[src/rtl/epp_regfile.sv]
// rtl/epp_regfile.sv - EPP host slave with parameter registers, command pulses and status byte
// Optional feature macro: EPP_AUTOINC_EN (address auto-increment on register data accesses).
// Ports:
//   clk, rst_n                 system clock, asynchronous active-low reset
//   EppAstb, EppDstb, EppWR    EPP strobes and direction (asynchronous to clk)
//   EppWait                    handshake acknowledge to host
//   EppDB_i, EppDB_o, EppDB_oe EPP data bus in / out / output enable
//   regs_flat                  register bank, register i at [8i+7:8i]
//   cmd_pulse, cmd_data        per-channel one-cycle start pulse and its data byte
//   busy                       per-channel engine busy
module epp_regfile #(
   parameter int NUM_REGS    = 16,
   parameter int NUM_CMDS    = 4,
   parameter int CMD_BASE    = 16,
   parameter int STATUS_ADDR = 255
) (
   input  logic                  clk,
   input  logic                  rst_n,
   input  logic                  EppAstb,
   input  logic                  EppDstb,
   input  logic                  EppWR,
   output logic                  EppWait,
   input  logic [7:0]            EppDB_i,
   output logic [7:0]            EppDB_o,
   output logic                  EppDB_oe,
   output logic [NUM_REGS*8-1:0] regs_flat,
   output logic [NUM_CMDS-1:0]   cmd_pulse,
   output logic [7:0]            cmd_data,
   input  logic [NUM_CMDS-1:0]   busy
);

   localparam int         AW      = (NUM_REGS > 1) ? $clog2(NUM_REGS) : 1;
   localparam logic [7:0] NREGS_B = 8'(NUM_REGS);
   localparam logic [7:0] CBASE_B = 8'(CMD_BASE);
   localparam logic [7:0] NCMDS_B = 8'(NUM_CMDS);
   localparam logic [7:0] STAT_B  = 8'(STATUS_ADDR);
`ifdef EPP_AUTOINC_EN
   localparam logic [7:0] LAST_REG = 8'(NUM_REGS - 1);
`endif

   // The address and data phases are executed on the edge that leaves IDLE,
   // so EppWait rises 2 sync cycles + 1 register cycle after the strobe.
   typedef enum logic {IDLE = 1'b0, HOLD = 1'b1} state_t;

   state_t                     state, state_n;
   logic [1:0]                 astb_s, dstb_s, wr_s;
   logic [7:0]                 db_s1, db_s2;
   logic                       astb, dstb, host_rd;
   logic [7:0]                 address;
   logic [NUM_REGS-1:0][7:0]   regs;
   logic [NUM_CMDS-1:0]        overrun, overrun_n;
   logic                       do_addr, do_data, release_acc;
   logic                       is_reg, is_cmd, is_stat, busy_hit;
   logic [7:0]                 cmd_off;
   logic [NUM_CMDS-1:0]        cmd_hot;
   logic [AW-1:0]              idx;
   logic [3:0]                 ov4, busy4;
   logic [7:0]                 rd_byte;
`ifdef EPP_AUTOINC_EN
   logic                       inc_pend;
`endif

   // Two-flop synchronisers; strobes reset to their inactive (high) level.
   always_ff @(posedge clk or negedge rst_n) begin
      if (!rst_n) begin
         astb_s <= 2'b11;
         dstb_s <= 2'b11;
         wr_s   <= 2'b00;
         db_s1  <= 8'h00;
         db_s2  <= 8'h00;
      end else begin
         astb_s <= {astb_s[0], EppAstb};
         dstb_s <= {dstb_s[0], EppDstb};
         wr_s   <= {wr_s[0], EppWR};
         db_s1  <= EppDB_i;
         db_s2  <= db_s1;
      end
   end

   assign astb    = astb_s[1];
   assign dstb    = dstb_s[1];
   assign host_rd = wr_s[1];

   // State register
   always_ff @(posedge clk or negedge rst_n) begin
      if (!rst_n) state <= IDLE;
      else        state <= state_n;
   end

   // Next-state logic
   always_comb begin
      state_n = state;
      case (state)
         IDLE:    if (!astb || !dstb) state_n = HOLD;
         HOLD:    if (astb && dstb)   state_n = IDLE;
         default: state_n = IDLE;
      endcase
   end

   // Phase decode; address strobe has priority when both are low.
   always_comb begin
      do_addr     = 1'b0;
      do_data     = 1'b0;
      release_acc = 1'b0;
      case (state)
         IDLE: begin
            do_addr = !astb;
            do_data = astb && !dstb;
         end
         HOLD:    release_acc = astb && dstb;
         default: ;
      endcase
   end

   // Address decode
   assign idx     = address[AW-1:0];
   assign is_stat = (address == STAT_B);
   assign is_reg  = !is_stat && (address < NREGS_B);
   assign cmd_off = address - CBASE_B;
   assign is_cmd  = !is_stat && (address >= CBASE_B) && (cmd_off < NCMDS_B);

   always_comb begin
      cmd_hot = '0;
      for (int k = 0; k < NUM_CMDS; k++) cmd_hot[k] = is_cmd && (cmd_off == 8'(k));
   end

   assign busy_hit = |(cmd_hot & busy);

   // Status nibbles are fixed at 4 channels: pad or truncate.
   generate
      if (NUM_CMDS >= 4) begin : g_stat_trunc
         assign ov4   = overrun[3:0];
         assign busy4 = busy[3:0];
      end else begin : g_stat_pad
         assign ov4   = {{(4 - NUM_CMDS){1'b0}}, overrun};
         assign busy4 = {{(4 - NUM_CMDS){1'b0}}, busy};
      end
   endgenerate

   always_comb begin
      rd_byte = 8'h00;
      if (is_stat)     rd_byte = {ov4, busy4};
      else if (is_reg) rd_byte = regs[idx];
   end

   // Status read clears first, so an overrun raised in the same cycle survives.
   always_comb begin
      overrun_n = overrun;
      if (do_data && host_rd && is_stat)   overrun_n = '0;
      if (do_data && !host_rd && busy_hit) overrun_n = overrun_n | cmd_hot;
   end

   always_ff @(posedge clk or negedge rst_n) begin
      if (!rst_n) begin
         address   <= 8'h00;
         regs      <= '0;
         EppWait   <= 1'b0;
         EppDB_oe  <= 1'b0;
         EppDB_o   <= 8'h00;
         cmd_pulse <= '0;
         cmd_data  <= 8'h00;
         overrun   <= '0;
`ifdef EPP_AUTOINC_EN
         inc_pend  <= 1'b0;
`endif
      end else begin
         cmd_pulse <= '0;
         overrun   <= overrun_n;
         if (do_addr) begin
            EppWait <= 1'b1;
            if (host_rd) begin
               EppDB_o  <= address;
               EppDB_oe <= 1'b1;
            end else begin
               address <= db_s2;
            end
         end
         if (do_data) begin
            EppWait <= 1'b1;
`ifdef EPP_AUTOINC_EN
            inc_pend <= is_reg;
`endif
            if (host_rd) begin
               EppDB_o  <= rd_byte;
               EppDB_oe <= 1'b1;
            end else begin
               if (is_reg) regs[idx] <= db_s2;
               if (is_cmd && !busy_hit) begin
                  cmd_pulse <= cmd_hot;
                  cmd_data  <= db_s2;
               end
            end
         end
         if (release_acc) begin
            EppWait  <= 1'b0;
            EppDB_oe <= 1'b0;
`ifdef EPP_AUTOINC_EN
            inc_pend <= 1'b0;
            if (inc_pend) address <= (address == LAST_REG) ? 8'h00 : address + 8'h01;
`endif
         end
      end
   end

   assign regs_flat = regs;

endmodule

[config.mk]
export PLATFORM = ihp-sg13g2
export DESIGN_NAME = epp_regfile
export DESIGN_NICKNAME = d
export VERILOG_FILES = /design/src/rtl/epp_regfile.sv
export SDC_FILE = /design/constraint.sdc
export NUM_CORES = 1
export LEC_CHECK = 0
export BUFFER_PORTS_ARGS = -buffer_cell sg13g2_buf_2
export CAP_MARGIN = 30
export CORE_ASPECT_RATIO = 1.4
export CORE_MARGIN = 20
export CORE_UTILIZATION = 55
export DETAILED_ROUTE_END_ITERATION = 16
export PLACE_DENSITY = 0.85
export SLEW_MARGIN = 20
export SYNTH_ARGS = -nofsm -noshare
export SYNTH_HDL_FRONTEND = slang
export SYNTH_SLANG_ARGS = --single-unit
[constraint.sdc]
create_clock -name clk -period 1.6 [get_ports clk]
set_input_delay 0.32 -clock clk [delete_from_list [all_inputs] [get_ports clk]]
set_output_delay 0.32 -clock clk [all_outputs]
set_load 0.02 [all_outputs]
==> results of run 1 <==
[critical path, stage by stage, from the launching register on]
cell and delay, ns:
dfrbpq_1 0.23, or3_1 0.21, nor4_2 0.16, buf_1 0.20, nand3_1 0.12, buf_1 0.26
mux2_1 0.20
[worst max-delay path by stage]
stage | start | to | cells after the start
6_report | address[5] | regs_flat[7] | 6
5_1_grt | address[5] | regs_flat[103] | 6
4_1_cts | address[7] | regs_flat[23] | 6
3_5_place_dp | address[7] | regs_flat[23] | 6
3_3_place_gp | address[6] | regs_flat[119] | 6
2_1_floorplan | address[1] | EppDB_o[0] | 6
[state kept, by name, indices dropped and copies added (netlist names), 2 cells and up]
name / cells
astb_s: 2
db_s2: 8
EppDB_o: 8
cmd_pulse: 4
wr_s: 2
regs_flat: 128
address: 8
db_s1: 8
cmd_data: 8
ov4: 4
dstb_s: 2
[where the power goes]
group          internal, mW  switching, mW
Combinational         0.654          0.522
Clock                  2.98           1.43
Sequential             6.50          0.136
Total                  10.1           2.09
[cells by family after synthesis]
| group | after synthesis | synth area share |
|---|---|---|
| and+or+nand+nor | 80 | 0.0569 |
| AOI/OAI and AO/OA | 23 | 0.0161 |
| buffers and inverters | 63 | 0.0388 |
| DFF | 185 | 0.615 |
| muxes | 185 | 0.273 |
[per-layer routing]
metal,wire (µm),vias to the layer above,share of wire,global-route usage
Metal4,730,0,0.022,0.00279
Metal1,-,2706,-,-
Metal3,13900,107,0.43,0.154
Metal2,18000,2729,0.55,0.273
Metal5,0,-,0,0
[area by class of cell]
type	count	area share
clock buffer	49	0.0831
clock inverter	7	0.00211
inverter	8	0.00241
multi-input combinational	288	0.281
sequential	185	0.501
timing repair buffer	273	0.130
[layout by cell type (no fill, tap or decap)]
master,count
buf_8,34
buf_16,16
a21oi_1,2
nand2_1,11
nand3_1,17
inv_1,15
nor2_1,2
nor2b_2,3
dfrbpq_1,185
and2_1,5
buf_1,81
mux4_1,33
nor4_2,4
buf_2,189
buf_4,2
mux2_1,152
a22oi_1,16
nand3b_1,10
nand2b_1,4
or2_1,4
or3_1,1
nor2b_1,2
nand4_1,13
nor2_2,1
o21ai_1,5
or4_1,1
nor4_1,2
[repair_timing]
action,in CTS,in global routing
gates resized for setup,0,1
setup endpoints to repair,0,3
endpoints found under the hold margin,0,0
==> results.txt, run 1 <==
Status -> finished with violations
Failing checks -> fanout limit
Number of DRC markers in iteration 0 -> 320
Postcts setup bufs -> 0
Nature of the critical path startpoint -> flop
Transition time of the tightest slew-check pin -> 0.380 ns
Final setup fails -> 0
Setup skew after layout -> 0.00567 ns
PwrDens -> 675 nW/µm²
Worst Hold Depth -> 1
Worst-path fanout max -> 8
Ports -> 167
Residual DRC count -> 0
Path depth of the worst reg2reg path -> 6
CTS H-tree depth -> 5
Initial Util -> 0.566
GRT Util Overall -> 0.104
Top-area cell type share of the netlist area -> 0.615
Synth Warn # -> 1
Top cells by area, synth -> dfrbpq_1 62%, mux2_1 19%, mux4_1 8.5%
Worst min path class -> in -> reg
#FFs+latches synth -> 185
Worst Min Path Start -> EppDB_i[7]
Tmin final -> 1.50 ns
Most used DFF post-synth -> dfrbpq_1
Most frequent cell after synthesis -> dfrbpq_1
Area of the multi-input gates -> 5090 µm²
Setup slack after placement -> 0.141 ns
Post-layout util -> 0.695
Setup TNS -> 0 ns
Largest net degree at the start of global routing -> 17
# diodes -> 0
Syn Nets -> 553
Pwr Total -> 12.2 mW
Mapped cell area -> 14700 µm²
Total wire length -> 32700 µm
GRT overflow -> 0
Clock latency on the worst-skew pair -> 0.37 ns
Area grow syn2layout -> 22.9%
Standard-cell row count -> 50
Hold_buf cts -> 0
Max-capacitance violation count -> 0
LEAKAGE -> 667 nW
PortBufs -> 166
Critical path class -> reg -> reg
Area after DPL -> 16600 µm²
Synth Area per Inst -> 27.5 µm²
Fmax -> 668 MHz
Most common library cells after synthesis -> 185 x dfrbpq_1, 152 x mux2_1, 33 x mux4_1
RR Startpoint -> address[5]
CTS clk-pin slew, worst paths -> 0.03 ns
Fin worst setup slack -> 0.104 ns
Post-DR wirelength/cell -> 40.3 µm
Synth area leader -> dfrbpq_1
N_taps -> 0
Critical Path RT -> 1.84 ns
Final Hold Viols -> 0
Placed cell count -> 754
HPWL Detailed -> 25000 µm
Placer congestion estimate -> 0.557
Pins Over Slew Limit -> 0
Arr. time, crit path -> 1.74 ns
Fin nets -> 822
Total core area -> 26000 µm²
Die H -> 234 µm
R2R Setup Slk -> 0.10 ns
Pins over their fanout limit -> 1
Post-route ant nets -> 0
Number of library cell types mapped by synthesis -> 26
Via density -> 6.84
Clock Sinks -> 185
Vias -> 5542
Final cycle utilization of the critical path -> 0.935
Share of cells above drive strength 1 -> 0.307
Final hold slack -> 0.0379 ns
Initial antenna violation count -> 0
Syn Inst Count -> 536
CTS tree -> built
Max-slew headroom -> 0.849
Post-Layout Cell Count -> 810
Die width -> 178 µm
Post-Layout Inst Area -> 18100 µm²
Full die area -> 41600 µm²
Fillers -> 990
Vias in the first global route -> 5941
Critical R2R Capture -> regs_flat[7]
TritonCTS Buffers -> 49
Hold Path Sink -> db_s1[7]
Register area share after synthesis -> 0.615
Drt pass-1 iters -> 4
First-pass GRT wire length -> 47800 µm
RSZ-0062 raised after global routing -> false
Critical Path Sink Type -> flop
Max Buffers Root-to-Sink -> 3
Max VDD drop -> 14.8 mV
Root Driver -> buf_8
Sequential cell area -> 9060 µm²
Note: power is estimated with default switching activity, not from simulation.
==> run 2, diff against run 1 <==
--- a/config.mk
+++ b/config.mk
@@ -8,7 +8,6 @@
 export BUFFER_PORTS_ARGS = -buffer_cell sg13g2_buf_2
 export CAP_MARGIN = 30
 export CORE_ASPECT_RATIO = 1.4
-export CORE_MARGIN = 20
 export CORE_UTILIZATION = 55
 export DETAILED_ROUTE_END_ITERATION = 16
 export PLACE_DENSITY = 0.85
==> run 2 against run 1 <==
Net effect: the run still ends with fanout limit unresolved; core utilization down 0.23 points; sequential share of layout area rose by 0.17 points; clock skew grew 0.0092 ns; register-to-register slack barely moved; sequential power hardly changed; first-iteration DRC count rose by 0.94%; combinational power barely moved; clock power about the same; clock-buffer cell count did not move; cell count down 1.1%; cell area decreased by 0.33%; flip-flop and latch count did not move; largest cell class unchanged; largest power group unchanged; highest routed layer is now Metal5.
==> results.txt, run 2 (synthesis results as in run 1) <==
P_int -> 10.1 mW
Final setup fails -> 0
Failing checks -> fanout limit
Vias in the first global route -> 5905
Nature of the critical path startpoint -> flop
GRT overflow -> 0
Arr. time, crit path -> 1.74 ns
Root Driver -> buf_8
Clock Sinks -> 185
Fin nets -> 813
Pins over their fanout limit -> 1
Pins Over Slew Limit -> 0
Critical Path, Cell by Cell -> or3_1, nor4_2, buf_1, nand4_1, buf_1, mux2_1
First-pass GRT wire length -> 48500 µm
Max reg flops -> 128
CTS clk-pin slew, worst paths -> 0.03 ns
Worst path bufs/invs -> 2
Sw Share -> 0.172
Critical Path Sink Type -> flop
Share of power burned in registers -> 0.543
Share of cells above drive strength 1 -> 0.305
Post-DR wirelength/cell -> 41.0 µm
P_sw -> 2.10 mW
Most frequent cells in the layout -> 185 x dfrbpq_1, 183 x buf_2, 152 x mux2_1, 77 x buf_1, 35 x buf_8
Hold_buf cts -> 0
GRT Util Overall -> 0.111
Most common cell after layout, fill and taps aside -> dfrbpq_1
Standard-cell row count -> 50
Max-capacitance violation count -> 0
Die width -> 173 µm
Ports -> 167
CP most frequent cell -> buf_1
Residual DRC count -> 0
Fillers -> 1043
Area of the multi-input gates -> 5090 µm²
Resized Gates After CTS -> 0
Drt pass-1 iters -> 5
R2R Setup Slk -> 0.10 ns
CP peak stage delay -> 0.23 ns
Final hold slack -> 0.0315 ns
Critical path's slowest cell -> buf_1
PortBufs -> 166
Pwr Total -> 12.2 mW
Critical Path RT -> 1.85 ns
RSZ-0062 raised after global routing -> false
CTS H-tree depth -> 5
Largest delay share family, worst path -> simple AND/OR/NAND/NOR gates
Post-route ant nets -> 0
TritonCTS Buffers -> 49
Max VDD drop -> 10.7 mV
LEAKAGE -> 659 nW
Fin worst setup slack -> 0.102 ns
Worst-path fanout max -> 8
Vias -> 5654
Fmax -> 668 MHz
Max Buffers Root-to-Sink -> 3
Placer congestion estimate -> 0.569
Combinational share of power -> 0.095
Placed cell count -> 745
HPWL Detailed -> 24900 µm
# diodes -> 0
CTS tree -> built
Max-slew headroom -> 0.829
Die H -> 229 µm
Setup skew after layout -> 0.0148 ns
Transition time of the tightest slew-check pin -> 0.429 ns
Clock latency on the worst-skew pair -> 0.38 ns
Final Hold Viols -> 0
Post-Layout Cell Count -> 801
Area grow syn2layout -> 22.5%
Number of DRC markers in iteration 0 -> 323
Initial antenna violation count -> 0
Status -> finished with violations
Busiest grt layer -> Metal2
Total core area -> 26000 µm²
Critical path class -> reg -> reg
Setup TNS -> 0 ns
Total wire length -> 32800 µm
Metal4 usage -> 0.00313
Final cycle utilization of the critical path -> 0.936
Initial Util -> 0.566
Clock power share -> 0.362
N_taps -> 0
Tmin final -> 1.50 ns
Largest net degree at the start of global routing -> 17
Sequential cell area -> 9060 µm²
Worst min path class -> in -> reg
Via density -> 7.06
Setup slack after placement -> 0.157 ns
Metal3 Use GR -> 0.158
PwrDens -> 678 nW/µm²
Full die area -> 39600 µm²
Postcts setup bufs -> 0
Metal2 Usage GRT -> 0.303
-- run 2: cell count changes in the layout (fill, tap and decap cells not counted) --
| cell | delta |
|---|---|
| buf_2 | -6 |
| buf_1 | -4 |
| buf_8 | +1 |
-- run 2: cell type report --
cell class	instances	share of cell area
clock buffer	49	0.0834
inverter	8	0.00241
timing repair buffer	264	0.127
sequential	185	0.503
multi-input combinational	288	0.282
clock inverter	7	0.00211
-- run 2: power by group through the flow --
stage	Clock, mW	Combinational (mW)	Sequential, mW
after floorplan	0	0.775	6.69
after global placement	0	1.13	6.68
after detailed placement	0	1.15	6.69
after CTS	4.44	1.16	6.64
after global routing	4.64	1.21	6.65
final	4.43	1.16	6.64
-- run 2: stage by stage --
step	util	area [µm²]
6_report	0.693	18000
5_1_grt	0.693	18000
4_1_cts	0.693	18000
3_3_place_gp	0.633	16500
2_1_floorplan	-	14700
3_5_place_dp	0.633	16500
-- run 2: path summary, 6_finish.rpt --
| path | start | end | depth (start not counted) |
|---|---|---|---|
| hold / removal | EppDB_i[6] | db_s1[6] | 1 |
| max in group asynchronous | rst_n | regs_flat[95] | 4 |
| hold reg to reg | db_s1[5] | db_s2[5] | 0 |
| setup reg to reg | address[6] | regs_flat[103] | 6 |
| setup / recovery | address[6] | regs_flat[103] | 6 |
| min in group asynchronous | rst_n | db_s1[2] | 1 |
-- run 2: metal layers --
metal	wire, µm	part of all wire
Metal5	15	0.00046
Metal3	13400	0.41
Metal4	1460	0.044
Metal2	17900	0.55
